File: src/rtl/dram_rd_pkg.sv
// dram_rd_pkg: shared FSM states, AXI burst/response codes and request checks
// for the dram_rd_slave read slave.
package dram_rd_pkg;

    typedef enum logic [1:0] {IDLE, FETCH, VALID} state_t;

    localparam logic [1:0] BURST_FIXED = 2'b00;
    localparam logic [1:0] BURST_INCR  = 2'b01;
    localparam logic [1:0] RESP_OKAY   = 2'b00;
    localparam logic [1:0] RESP_SLVERR = 2'b10;
    localparam logic [2:0] SIZE_64B    = 3'd3;

    // Only full 64-bit beats with FIXED or INCR bursts are served.
    function automatic logic is_bad_req(input logic [2:0] size, input logic [1:0] burst);
        return (size != SIZE_64B) || burst[1];
    endfunction

endpackage

File: src/rtl/dram_rd_mem.sv
// dram_rd_mem: 2^ADDR_W x 64 storage, synchronous read, backdoor write port.
// Read-before-write: a same-cycle read and write to one address returns the old word.
module dram_rd_mem #(
    parameter int ADDR_W = 10
) (
    input  logic              clk,
    input  logic              wen,
    input  logic [ADDR_W-1:0] waddr,
    input  logic [63:0]       wdata,
    input  logic              ren,
    input  logic [ADDR_W-1:0] raddr,
    output logic [63:0]       rdata
);

    logic [63:0] mem [2**ADDR_W];

    always_ff @(posedge clk) begin
        if (wen)
            mem[waddr] <= wdata;
        if (ren)
            rdata <= mem[raddr];
    end

endmodule

File: src/rtl/dram_rd_slave.sv
// dram_rd_slave: single-outstanding AXI-style read slave (IDLE/FETCH/VALID).
// Define DRAM_RD_BACKDOOR_EN for real storage with bd_* ports; otherwise data is address-derived.
module dram_rd_slave
    import dram_rd_pkg::*;
#(
    parameter int ADDR_W = 10
) (
    input  logic              clk,
    input  logic              rst,
    input  logic              lsu_axi_arvld,
    input  logic [7:0]        lsu_axi_arid,
    input  logic [ADDR_W-1:0] lsu_axi_araddr,
    input  logic [7:0]        lsu_axi_arlen,
    input  logic [2:0]        lsu_axi_arsize,
    input  logic [1:0]        lsu_axi_arburst,
    input  logic [2:0]        lsu_axi_arstr,
    output logic              axi_lsu_arrdy,
    output logic              axi_lsu_rvld,
    output logic [7:0]        axi_lsu_rid,
    output logic [63:0]       axi_lsu_rdata,
    output logic [1:0]        axi_lsu_rresp,
    output logic              axi_lsu_rlast,
`ifdef DRAM_RD_BACKDOOR_EN
    input  logic              bd_wen,
    input  logic [ADDR_W-1:0] bd_addr,
    input  logic [63:0]       bd_wdata,
`endif
    input  logic              lsu_axi_rrdy
);

    state_t            state_q, state_d;
    logic [7:0]        id_q, id_d;
    logic [ADDR_W-1:0] addr_q, addr_d;
    logic [7:0]        cnt_q, cnt_d;
    logic [1:0]        burst_q, burst_d;
    logic [2:0]        str_q, str_d;
    logic              err_q, err_d;
    logic [ADDR_W-1:0] step;
    logic [63:0]       beat_data;

    assign step = (burst_q == BURST_INCR) ? (ADDR_W'(1) << str_q) : '0;

    always_comb begin
        state_d = state_q;
        id_d    = id_q;
        addr_d  = addr_q;
        cnt_d   = cnt_q;
        burst_d = burst_q;
        str_d   = str_q;
        err_d   = err_q;
        if (axi_lsu_arrdy && lsu_axi_arvld) begin
            state_d = FETCH;
            id_d    = lsu_axi_arid;
            addr_d  = lsu_axi_araddr;
            cnt_d   = lsu_axi_arlen;
            burst_d = lsu_axi_arburst;
            str_d   = lsu_axi_arstr;
            err_d   = is_bad_req(lsu_axi_arsize, lsu_axi_arburst);
        end else if (state_q == FETCH) begin
            state_d = VALID;
        end else if (state_q == VALID && lsu_axi_rrdy) begin
            state_d = (cnt_q == 8'd0) ? IDLE : FETCH;
            cnt_d   = cnt_q - 8'd1;
            addr_d  = addr_q + step;
        end
    end

    always_ff @(posedge clk or posedge rst) begin
        if (rst) begin
            state_q <= IDLE;
            id_q    <= '0;
            addr_q  <= '0;
            cnt_q   <= '0;
            burst_q <= BURST_FIXED;
            str_q   <= '0;
            err_q   <= 1'b0;
        end else begin
            state_q <= state_d;
            id_q    <= id_d;
            addr_q  <= addr_d;
            cnt_q   <= cnt_d;
            burst_q <= burst_d;
            str_q   <= str_d;
            err_q   <= err_d;
        end
    end

`ifdef DRAM_RD_BACKDOOR_EN
    dram_rd_mem #(.ADDR_W(ADDR_W)) u_mem (
        .clk   (clk),
        .wen   (bd_wen),
        .waddr (bd_addr),
        .wdata (bd_wdata),
        .ren   (state_q == FETCH && !err_q),
        .raddr (addr_q),
        .rdata (beat_data)
    );
`else
    assign beat_data = {~32'(addr_q), 32'(addr_q)};
`endif

    // rst gates arrdy directly so it drops the moment reset is asserted.
    assign axi_lsu_arrdy = (state_q == IDLE) && !rst;
    assign axi_lsu_rvld  = (state_q == VALID);
    assign axi_lsu_rid   = id_q;
    assign axi_lsu_rresp = (axi_lsu_rvld && err_q) ? RESP_SLVERR : RESP_OKAY;
    assign axi_lsu_rlast = axi_lsu_rvld && (cnt_q == 8'd0);
    assign axi_lsu_rdata = (axi_lsu_rvld && !err_q) ? beat_data : '0;

endmodule

File: config.mk
export PLATFORM = asap7
export DESIGN_NAME = dram_rd_slave
export DESIGN_NICKNAME = d
export VERILOG_FILES = /design/src/rtl/dram_rd_pkg.sv /design/src/rtl/dram_rd_mem.sv /design/src/rtl/dram_rd_slave.sv
export SDC_FILE = /design/constraint.sdc
export NUM_CORES = 1
export LEC_CHECK = 0
export BUFFER_PORTS_ARGS = -buffer_cell BUFx2_ASAP7_75t_R
export CORE_ASPECT_RATIO = 0.5
export CORE_MARGIN = 1
export CORE_UTILIZATION = 40
export CORNER = BC
export CTS_BUF_LIST = BUFx8_ASAP7_75t_R
export CTS_CLUSTER_DIAMETER = 5
export CTS_CLUSTER_SIZE = 28
export DETAILED_ROUTE_END_ITERATION = 8
export GPL_ROUTABILITY_DRIVEN = 0
export PLACE_DENSITY = 0.77
export REMOVE_ABC_BUFFERS = 1
export SKIP_LAST_GASP = 1
export SLEW_MARGIN = 30
export SYNTH_ARGS = -nofsm -noshare
export SYNTH_HDL_FRONTEND = slang
export SYNTH_SLANG_ARGS = --single-unit
File: constraint.sdc
# times in ps, capacitances in fF
create_clock -name clk -period 280 [get_ports clk]
set_input_delay 56 -clock clk [delete_from_list [all_inputs] [get_ports clk]]
set_output_delay 56 -clock clk [all_outputs]
set_load 2 [all_outputs]
==> run_results.csv, run 1 <==
group,metric,value,unit
critical_path,crit_chain,"NAND2x2 > OR2x2 > OR3x1 > FAx1 > INVx1 > OA21x2 > OR3x1 > AO221x2 > AO32x1 > OA211x2 > OR3x2",
global_route,grt_max_degree,43,
timing,hold_viol,0,
power_and_ir_drop,power_frac_seq,33.3,%
floorplanning,die_w,16.0,µm
placed_design,portBuffers,91,
timing,final_max_slew_viol_count,0,
route,drtPass1Iterations,4,
global_route,grt_pass1_wl,1400,µm
clock_tree,ctsHoldBuffers,0,
clock_tree,htree_num_levels,2,
yosys,synthesis.area,39.0,µm²
timing,min_period,290,ps
critical_path,r2r_start,"burst_q[1]$_DFFE_PP0P_",
critical_path,cp-startpoint,"burst_q[1]$_DFFE_PP0P_",
route,viasPerCell,6.45,
yosys,synth_cell_types,36,
finish,final_util,51.5,%
yosys,yosysWarningCount,1,
timing,timing.final.crit_share,104,%
worst_hold_path,holdPathEnd,"state_q[1]$_DFFE_PP0P_",
timing,rsz0062_at_grt,"yes",
power_and_ir_drop,total_leakage_power,29.2,nW
worst_hold_path,min_path_type,"in2reg",
finish,mostFrequentLayoutCells,"91 x BUFx2, 34 x DFFASRHQNx1, 34 x TIEHIx1",
yosys,ys.flop_type,"DFFASRHQNx1",
worst_hold_path,min_from,"lsu_axi_rrdy",
finish,stdcell_count,494,
timing,max_slew_margin,75.1,%
critical_path,r2r_cells,11,
critical_path,worstSetupPathType,"reg2reg",
power_and_ir_drop,internal_power,0.000759,W
job,cap_violations,0,
floorplanning,initial_utilization,41.5,%
finish,n_fill_cell,522,
clock_tree,clk_transition_reported_paths,12,ps
clock_tree,cts_resized,0,
finish,layout_commonest_cell,"BUFx2",
route,drt_iter0_markers,28,
worst_hold_path,holdPathStages,2,
critical_path,required,311,ps
floorplanning,rows,25,
critical_path,rr_endpoint,"addr_q[9]$_DFFE_PP0P_",
critical_path,arrival,322,ps
timing,finClkSkew,1.93,ps
critical_path,worstSetupStartpointType,"register",
yosys,synth_seq_cells,34,
power_and_ir_drop,power_density,25100,nW/µm²
run_status,outcome,"finished with violations",
finish,diodes,0,
critical_path,critPathSlowestCell,"DFFASRHQNx1",
clock_tree,cts_inserted_buffers,5,
route,wl_per_cell,1.80,µm
run_status,violations,"setup timing",
clock_tree,cts_sinks,34,
critical_path,cp_max_fo,5,
placed_design,pre_cts_ws,-13.4,ps
timing,setup_violations,3,
critical_path,crit_path_end_kind,"register",
power_and_ir_drop,switchingPower,0.000456,W
global_route,overflow,0,
critical_path,path_buf_inv,1,
route,vias,3187,
power_and_ir_drop,swShare,37.6,%
route,wl,889,µm
critical_path,crit_family,"simple AND/OR/NAND/NOR gates",
critical_path,r2r_slack,-10,ps
critical_path,crit_top_cell,"OR3x1",
floorplanning,die_y,8.98,µm
global_route,grt_pass1_vias,2961,
power_and_ir_drop,clockPowerShare,13.7,%
yosys,async_flop_share,100,%
global_route,grt.total_usage,7.67,%
yosys,syn-mean-instance-area,0.120,µm²
timing,setup_ws,-10.4,ps
finish,area_delta_synth_final,24.2,%
clock_tree,clock_path_buffers,2,
critical_path,crit_path_max_incr_delay,49,ps
power_and_ir_drop,power_frac_comb,53.0,%
timing,max_freq,3440,MHz
finish,final_layout_size_suffix_gt1_share,48.4,%
yosys,synthCells,324,
placed_design,dpl.cell_count,479,
floorplanning,coreArea,94.0,µm²
route,drcViolationCount,0,
clock_tree,root_buffer,"BUFx8",
yosys,ys_seq_area_share,33.0,%
power_and_ir_drop,max-vdd-ir-drop,4.50,mV
floorplanning,die-area,143,µm²
clock_tree,clkLatencyLatePin,36,ps
clock_tree,cts_tree,"built",
finish,nNetsFinal,482,
route,ant_nets,0,
placed_design,place_hpwl,699,µm
timing,worst_pin_slew,79.8,ps
floorplanning,num_io_pins,115,
-- layout make-up --
type	instances	area, µm²	share of cell area (%)
multi-input cells	194	19.9	41.0
flip-flops and latches	34	12.9	26.6
repair buffers	119	9.14	18.9
tie cells	57	2.49	5.15
well taps	50	1.46	3.01
inverters	32	1.43	2.95
clock buffers	6	1.05	2.17
clock inverters	2	0.102	0.211
-- power groups by stage --
stage / registers [W] / logic [W] / clock network (W)
after floorplan: 0.000416 / 0.000450 / 0
after global placement: 0.000407 / 0.000619 / 0
after detailed placement: 0.000408 / 0.000623 / 0
after CTS: 0.000404 / 0.000637 / 0.000169
after global routing: 0.000412 / 0.000674 / 0.000174
final: 0.000404 / 0.000644 / 0.000167
-- stage by stage --
step                      area (µm²)  total power [W]  TNS (ps)  hold slack (ps)
after CTS                       48.2          0.00121     -15.0             29.1
after global placement          46.7          0.00103     -23.5             40.5
after floorplan                 36.7         0.000867     -1583             39.1
after global routing            48.4          0.00126     -43.6             29.1
after detailed placement        46.7          0.00103     -31.6             41.7
final                           48.4          0.00121     -22.7             29.3
-- worst max-delay path by stage --
stage                            end  slack (ps)  cells past startpoint
2_1_floorplan  addr_q[4]$_DFFE_PP0P_         -50                      6
3_3_place_gp   addr_q[9]$_DFFE_PP0P_         -11                     11
3_5_place_dp   addr_q[9]$_DFFE_PP0P_         -13                     12
4_1_cts        addr_q[9]$_DFFE_PP0P_          -9                     11
5_1_grt        addr_q[9]$_DFFE_PP0P_         -18                     11
6_report       addr_q[9]$_DFFE_PP0P_         -10                     11
-- routing by layer --
layer | part of all wire [%] | vias up | track usage [%] | wire, µm
M6 | 0 | 0 | 0 | 0
M7 | 0 | - | 0 | 0
M5 | 7.9 | 0 | 3.90 | 70
M2 | 38 | 1648 | 17.0 | 337
M3 | 43 | 235 | 14.0 | 382
M4 | 11 | 84 | 2.73 | 99
M1 | - | 1220 | - | -
-- cell families after synthesis --
kind of cell | share of synthesized area (%)
and+or+nand+nor | 26.5
buffers and inverters | 15.7
AOI/OAI and AO/OA | 19.0
DFF | 33.0
xor gates and xnor gates | 4.97
other | 0.224
adders and majority gates | 0.523
-- registers in the layout, summed over array words and instances (netlist names) --
register     flops
err_q            1
axi_lsu_rid      8
str_q            3
cnt_q            8
addr_q          10
burst_q          2
state_q          2
-- synthesized netlist by cell type, types with 2 or more instances --
cell type / number / area (µm²)
BUFx2: 59 / 4.30
DFFASRHQNx1: 34 / 12.9
INVx1: 30 / 1.31
AND2x2: 27 / 2.36
AO21x1: 25 / 2.19
OA21x2: 21 / 2.14
OR3x1: 19 / 1.66
AND3x1: 16 / 1.40
OR2x2: 16 / 1.40
XNOR2x2: 11 / 1.76
NAND2x1: 10 / 0.875
AND4x1: 5 / 0.510
AO32x1: 5 / 0.583
OR4x1: 5 / 0.510
AOI21x1: 4 / 0.467
OA211x2: 4 / 0.467
OAI21x1: 4 / 0.467
OR3x2: 4 / 0.408
AND5x1: 3 / 0.350
AO221x1: 2 / 0.292
BUFx6f: 2 / 0.292
INVx2: 2 / 0.117
NOR2x1: 2 / 0.175
OR5x1: 2 / 0.233
-- timing repair --
item,in CTS,in global routing
setup buffers,4,3
gates cloned,0,0
endpoints found under the setup margin,3,3
pin swaps,8,6
Power figures use the tool's default switching activity.
==> run 2: changes to the inputs <==
--- a/config.mk
+++ b/config.mk
@@ -15,6 +15,7 @@
 export CTS_CLUSTER_SIZE = 28
 export DETAILED_ROUTE_END_ITERATION = 8
 export GPL_ROUTABILITY_DRIVEN = 0
+export MAX_ROUTING_LAYER = M5
 export PLACE_DENSITY = 0.77
 export REMOVE_ABC_BUFFERS = 1
 export SKIP_LAST_GASP = 1
==> run 2 against run 1 <==
Compared with the run above:
- the run still ends with setup timing unresolved
- via count is 1.5% lower
- cell area shrank 0.72%
- sequential share of layout area grew 0.19 points
- maximum frequency is 0.27% higher
- die area is the same
- critical path depth did not move
- first-iteration DRC count increased by 130%
- clock power about the same
- final cell count decreased by 0.81%
- flip-flop and latch count unchanged
- sequential power about the same
- critical endpoint unchanged
- highest routed layer unchanged
==> run_results.csv, run 2 (synthesized netlist as in run 1, its figures left out) <==
group,metric,value,unit
critical_path,worstSetupPathType,"reg2reg",
timing,setup_violations,3,
critical_path,path_buf_inv,1,
clock_tree,root_buffer,"BUFx8",
job,cap_violations,0,
clock_tree,ctsHoldBuffers,0,
worst_hold_path,min_from,"lsu_axi_rrdy",
clock_tree,cts_sinks,34,
timing,worst_pin_slew,79.9,ps
critical_path,crit_chain,"NAND2x2 > OR2x2 > OR3x1 > FAx1 > INVx1 > OA21x2 > OR3x1 > AO221x2 > AO32x1 > OA211x2 > OR3x2",
route,wl_per_cell,1.80,µm
run_status,outcome,"finished with violations",
route,wl_m4,82,µm
global_route,grt_use_m4,2.49,%
global_route,grtUsagem2,16.9,%
route,drcViolationCount,0,
finish,nNetsFinal,478,
worst_hold_path,min_path_type,"in2reg",
route,wl_m3,385,µm
power_and_ir_drop,total_leakage_power,28.9,nW
floorplanning,die_w,16.0,µm
finish,area_delta_synth_final,23.3,%
clock_tree,htree_num_levels,2,
floorplanning,coreArea,94.0,µm²
clock_tree,cts_tree,"built",
power_and_ir_drop,power_density,24900,nW/µm²
global_route,grt.busiest_layer,"M2",
critical_path,r2r_cells,11,
route,wl,884,µm
global_route,grt_max_degree,43,
critical_path,crit_family,"simple AND/OR/NAND/NOR gates",
run_status,violations,"setup timing",
floorplanning,initial_utilization,41.5,%
timing,final_max_slew_viol_count,0,
critical_path,crit_path_max_incr_delay,50,ps
finish,stdcell_count,490,
route,vias,3139,
finish,n_fill_cell,549,
route,drtPass1Iterations,4,
floorplanning,die_y,8.98,µm
finish,mostFrequentLayoutCells,"91 x BUFx2, 34 x DFFASRHQNx1, 34 x TIEHIx1",
clock_tree,clock_path_buffers,2,
placed_design,pre_cts_ws,-13.6,ps
global_route,grt_pass1_vias,2995,
critical_path,worstSetupStartpointType,"register",
timing,setup_ws,-9.61,ps
global_route,overflow,0,
clock_tree,cts_inserted_buffers,5,
critical_path,cp_max_fo,5,
critical_path,r2r_slack,-10,ps
placed_design,portBuffers,91,
placed_design,place_area,46.7,µm²
finish,layout_commonest_cell,"BUFx2",
clock_tree,clk_transition_reported_paths,12,ps
finish,diodes,0,
timing,hold_viol,0,
placed_design,dpl.cell_count,479,
critical_path,crit_top_cell,"OR3x1",
global_route,grt_util_m3,14.0,%
timing,max_freq,3450,MHz
finish,final_area,48.1,µm²
route,viasPerCell,6.41,
power_and_ir_drop,max-vdd-ir-drop,4.34,mV
floorplanning,num_io_pins,115,
timing,timing.final.crit_share,103,%
critical_path,r2r_start,"burst_q[1]$_DFFE_PP0P_",
critical_path,required,312,ps
global_route,grt_pass1_wl,1390,µm
placed_design,place_hpwl,707,µm
route,ant_nets,0,
critical_path,crit_path_end_kind,"register",
route,drt_iter0_markers,64,
timing,finClkSkew,1.92,ps
worst_hold_path,holdPathStages,2,
timing,tns,-22.8,ps
timing,max_slew_margin,75.0,%
timing,rsz0062_at_grt,"yes",
worst_hold_path,holdPathEnd,"state_q[1]$_DFFE_PP0P_",
global_route,grt.total_usage,9.79,%
finish,final_util,51.1,%
floorplanning,die-area,143,µm²
finish,final_layout_size_suffix_gt1_share,48.0,%
timing,min_period,290,ps
finish,largest-register,"addr_q",
finish,largest_reg_flops,10,
critical_path,critPathSlowestCell,"DFFASRHQNx1",
critical_path,rr_endpoint,"addr_q[9]$_DFFE_PP0P_",
critical_path,arrival,321,ps
route,wl_m2,348,µm
floorplanning,rows,25,
clock_tree,clkLatencyLatePin,36,ps
## run 2: changes by cell type in the layout (fill, tap and decap cells not counted), sizes merged
cell / before / now
BUF: 125 / 121
## run 2: worst max-delay path by stage
stage	endpoint	startpoint	slack, ps	cells past startpoint
CTS	addr_q[9]$_DFFE_PP0P_	burst_q[1]$_DFFE_PP0P_	-10	11
global placement	addr_q[9]$_DFFE_PP0P_	burst_q[1]$_DFFE_PP0P_	-11	12
finish	addr_q[9]$_DFFE_PP0P_	burst_q[1]$_DFFE_PP0P_	-10	11
detailed placement	addr_q[9]$_DFFE_PP0P_	burst_q[1]$_DFFE_PP0P_	-14	12
global route	addr_q[9]$_DFFE_PP0P_	burst_q[1]$_DFFE_PP0P_	-16	12
floorplan	addr_q[4]$_DFFE_PP0P_	rst	-50	6
## run 2: per-layer routing
layer  vias up  share of wire (%)
M1        1212                  -
M7           -                  0
M3         227                 44
M2        1619                 39
M4          81                9.3
M5           0                7.7
M6           0                  0
## run 2: worst reg2reg max path, stage by stage (launching register included)
cell,delay [ps]
DFFASRHQNx1,50
NAND2x2,8
OR2x2,20
OR3x1,26
FAx1,24
INVx1,15
OA21x2,19
OR3x1,21
AO221x2,31
AO32x1,25
OA211x2,23
OR3x2,23
## run 2: repair_timing
item	in CTS	in global routing
pin swaps	8	4
setup endpoints to repair	3	3
resized for setup	0	0
setup buffers	2	1
## run 2: report_power, final
| group | leakage, nW | switching, W | internal [W] | total, W |
|---|---|---|---|---|
| combinational | 23.9 | 0.000291 | 0.000338 | 0.000628 |
| clock | 0.962 | 0.0000674 | 0.0000986 | 0.000166 |
| sequential | 4.00 | 0.0000952 | 0.000309 | 0.000405 |
| total | 28.9 | 0.000453 | 0.000746 | 0.00120 |
## run 2: area by class of cell
cell class	count	area (µm²)	share of cell area, %
Sequential cell	34	12.9	26.8
Clock inverter	2	0.102	0.212
Tap cell	50	1.46	3.03
Multi-Input combinational cell	194	19.9	41.3
Timing Repair Buffer	115	8.79	18.3
Inverter	32	1.43	2.97
Tie cell	57	2.49	5.18
Clock buffer	6	1.05	2.18
## run 2: per-stage QoR
| step | total power [W] | hold slack, ps |
|---|---|---|
| final | 0.00120 | 29.6 |
| after floorplan | 0.000867 | 39.1 |
| after global placement | 0.00103 | 40.5 |
| after detailed placement | 0.00103 | 40.6 |
| after global routing | 0.00124 | 29.8 |
| after CTS | 0.00120 | 29.3 |
==> run 3: changes to the inputs <==
--- a/config.mk
+++ b/config.mk
@@ -5,6 +5,7 @@
 export SDC_FILE = /design/constraint.sdc
 export NUM_CORES = 1
 export LEC_CHECK = 0
+export ABC_AREA = 1
 export BUFFER_PORTS_ARGS = -buffer_cell BUFx2_ASAP7_75t_R
 export CORE_ASPECT_RATIO = 0.5
 export CORE_MARGIN = 1
@@ -16,7 +17,7 @@
 export DETAILED_ROUTE_END_ITERATION = 8
 export GPL_ROUTABILITY_DRIVEN = 0
 export MAX_ROUTING_LAYER = M5
-export PLACE_DENSITY = 0.77
+export PLACE_DENSITY = 0.76
 export REMOVE_ABC_BUFFERS = 1
 export SKIP_LAST_GASP = 1
 export SLEW_MARGIN = 30
==> run 3 against run 2 <==
Compared with the run above:
- the run now ends clean
- sequential share of layout area shrank 1.5 points
- largest power group unchanged
- via count grew 7.6%
- first-iteration DRC count grew 14%
- setup slack gained 29 ps
- synthesized cell count grew 9.0%
- global-route usage grew 0.099 points
- cell area grew 5.8%
- area after synthesis grew 9.0%
- clock power shrank 8%
- die area grew 7.4%
- largest cell class unchanged
- register-to-register slack gained 29 ps
==> run_results.csv, run 3 <==
group,metric,value,unit
run_status,outcome,"finished, final reports clean",
yosys,yosysWarningCount,1,
route,wl_m2,339,µm
critical_path,required,302,ps
clock_tree,cts_setup_buffers,0,
timing,setup_violations,0,
critical_path,r2r_slack,19,ps
route,drtPass1Iterations,4,
floorplanning,rows,26,
clock_tree,root_buffer,"BUFx8",
route,wl_m4,83,µm
finish,multi_input_area,22.7,µm²
power_and_ir_drop,report.power.total,0.00139,W
timing,finClkSkew,1.43,ps
floorplanning,num_io_pins,115,
finish,final_layout_size_suffix_gt1_share,33.5,%
yosys,synth_area_leaders,"DFFASRHQNx1 30%, BUFx2 9.8%, AND3x1 9.7%, AOI21x1 5.5%, OAI21x1 4.9%",
clock_tree,ctsHoldBuffers,0,
clock_tree,cts_sinks,34,
yosys,synth_cell_types,37,
critical_path,crit_chain,"AND2x2 > INVx1 > NOR2x1 > AND2x2 > INVx1 > FAx1 > AOI211x1 > NOR2x1 > AOI21x1 > OAI21x1 > NAND2x1 > OAI21x1",
timing,hold_viol,0,
finish,largest_reg_flops,10,
finish,stdcell_count,512,
floorplanning,die_w,16.6,µm
yosys,synthCells,353,
job,cap_violations,0,
global_route,grt_pass1_vias,3218,
yosys,synth_seq_cells,34,
route,wl_per_cell,1.87,µm
yosys,async_flop_share,100,%
critical_path,worstSetupPathType,"reg2reg",
yosys,syn-mean-instance-area,0.120,µm²
timing,timing.final.crit_share,93.1,%
yosys,synth_top_area_share,30.3,%
power_and_ir_drop,max-vdd-ir-drop,6.16,mV
timing,setup_ws,19.2,ps
timing,max_freq,3830,MHz
route,drcViolationCount,0,
yosys,ys.flop_type,"DFFASRHQNx1",
clock_tree,clock_path_buffers,2,
timing,max_slew_margin,72.2,%
placed_design,pre_cts_ws,20.8,ps
global_route,overflow,0,
floorplanning,die-area,154,µm²
timing,tns,0,ps
yosys,synth_common_cells,"57 x BUFx2, 47 x AND3x1, 46 x INVx1, 34 x DFFASRHQNx1, 22 x AO21x1",
finish,n_fill_cell,538,
critical_path,rr_endpoint,"addr_q[9]$_DFFE_PP0P_",
route,ant_nets,0,
route,wl_m3,466,µm
route,wl,955,µm
timing,final_max_slew_viol_count,0,
global_route,grt.total_usage,9.89,%
critical_path,crit_path_end_kind,"register",
critical_path,r2r_start,"str_q[1]$_DFFE_PP0P_",
finish,nNetsFinal,499,
global_route,grt_max_degree,35,
critical_path,crit_path_max_incr_delay,53,ps
global_route,grt_pass1_wl,1540,µm
finish,mostFrequentLayoutCells,"91 x BUFx2, 47 x AND3x1, 46 x INVx1",
floorplanning,die_y,9.29,µm
timing,rsz0062_at_grt,"no",
worst_hold_path,min_from,"lsu_axi_araddr[9]",
floorplanning,coreArea,102,µm²
worst_hold_path,min_path_type,"in2reg",
power_and_ir_drop,power_density,27400,nW/µm²
power_and_ir_drop,total_leakage_power,27.4,nW
placed_design,place_hpwl,767,µm
placed_design,dpl.cell_count,505,
placed_design,portBuffers,91,
worst_hold_path,holdPathStages,3,
timing,min_period,261,ps
yosys,ys_seq_area_share,30.3,%
clock_tree,clkLatencyLatePin,36,ps
yosys,synthesis.area,42.5,µm²
yosys,yosysTopAreaCell,"DFFASRHQNx1",
clock_tree,cts_resized,0,
clock_tree,htree_num_levels,2,
critical_path,r2r_cells,12,
finish,largest-register,"addr_q",
yosys,synth.most_common_cell,"BUFx2",
finish,diodes,0,
critical_path,arrival,283,ps
critical_path,worstSetupStartpointType,"register",
critical_path,critPathSlowestCell,"DFFASRHQNx1",
finish,area_delta_synth_final,19.6,%
finish,layout_commonest_cell,"BUFx2",
clock_tree,cts_inserted_buffers,5,
finish,ff_latch_area,12.9,µm²
floorplanning,initial_utilization,41.7,%
critical_path,cp-startpoint,"str_q[1]$_DFFE_PP0P_",
clock_tree,cts_tree,"built",
timing,fin_hold_ws,32.9,ps
critical_path,cp_max_fo,4,
route,viasPerCell,6.60,
route,drt_iter0_markers,73,
timing,worst_pin_slew,88.9,ps
worst_hold_path,holdPathEnd,"addr_q[9]$_DFFE_PP0P_",
route,vias,3378,
clock_tree,clk_transition_reported_paths,12,ps
==> run 3: layout make-up <==
| class | instances | share of cell area, % |
|---|---|---|
| clock buffers | 5 | 1.72 |
| repair buffers | 103 | 15.2 |
| inverters | 54 | 5.04 |
| multi-input cells | 205 | 44.6 |
| well taps | 52 | 2.98 |
| flip-flops and latches | 34 | 25.3 |
| tie cells | 57 | 4.90 |
| clock inverters | 2 | 0.229 |
==> run 3: per-stage QoR <==
stage	utilization (%)	area, µm²
final	49.9	50.9
after floorplan	-	40.6
after global routing	49.9	50.9
after global placement	48.9	49.9
after detailed placement	48.9	49.9
after CTS	49.9	50.9
==> run 3: kinds of logic (layout without fill, tap and decap cells) <==
family	count (synthesis)	count (layout)	synth area share [%]
adders and majority gates	1	1	0.480
buffers and inverters	112	164	16.1
xor gates and xnor gates	8	8	3.05
other	2	57	0.206
and+or+nand+nor	114	114	28.0
DFF	34	34	30.3
AOI/OAI and AO/OA	82	82	21.8
==> run 3: layer usage <==
layer / share of wire [%] / vias up / GRT usage, %
M1: - / 1261 / -
M2: 35 / 1760 / 16.6
M3: 49 / 264 / 15.3
M4: 8.7 / 93 / 1.80
M5: 6.9 / 0 / 3.50
M6: 0 / 0 / -
M7: 0 / - / -
==> run 3: how the worst max path moves through the flow <==
| stage | slack (ps) | cells past startpoint | to |
|---|---|---|---|
| 2_1_floorplan | -67 | 6 | err_q$_DFFE_PP0P_ |
| 5_1_grt | 10 | 12 | addr_q[9]$_DFFE_PP0P_ |
| 3_3_place_gp | 27 | 12 | addr_q[9]$_DFFE_PP0P_ |
| 4_1_cts | 19 | 12 | addr_q[9]$_DFFE_PP0P_ |
| 3_5_place_dp | 21 | 12 | addr_q[9]$_DFFE_PP0P_ |
| 6_report | 19 | 12 | addr_q[9]$_DFFE_PP0P_ |
==> run 3: power by group <==
| part | switching (W) | total (W) | internal (W) |
|---|---|---|---|
| clock network | 0.0000685 | 0.000152 | 0.0000831 |
| registers | 0.0000961 | 0.000409 | 0.000313 |
| logic | 0.000490 | 0.000833 | 0.000343 |
| total | 0.000655 | 0.00139 | 0.000739 |
==> run 3: worst max-delay path, delay by kind of cell, from the launching register on <==
family,cells,cell delay (ps)
flops,1,53
compound gates,4,60
simple gates,5,84
fa+ha+maj,1,26
buf+inv,2,22
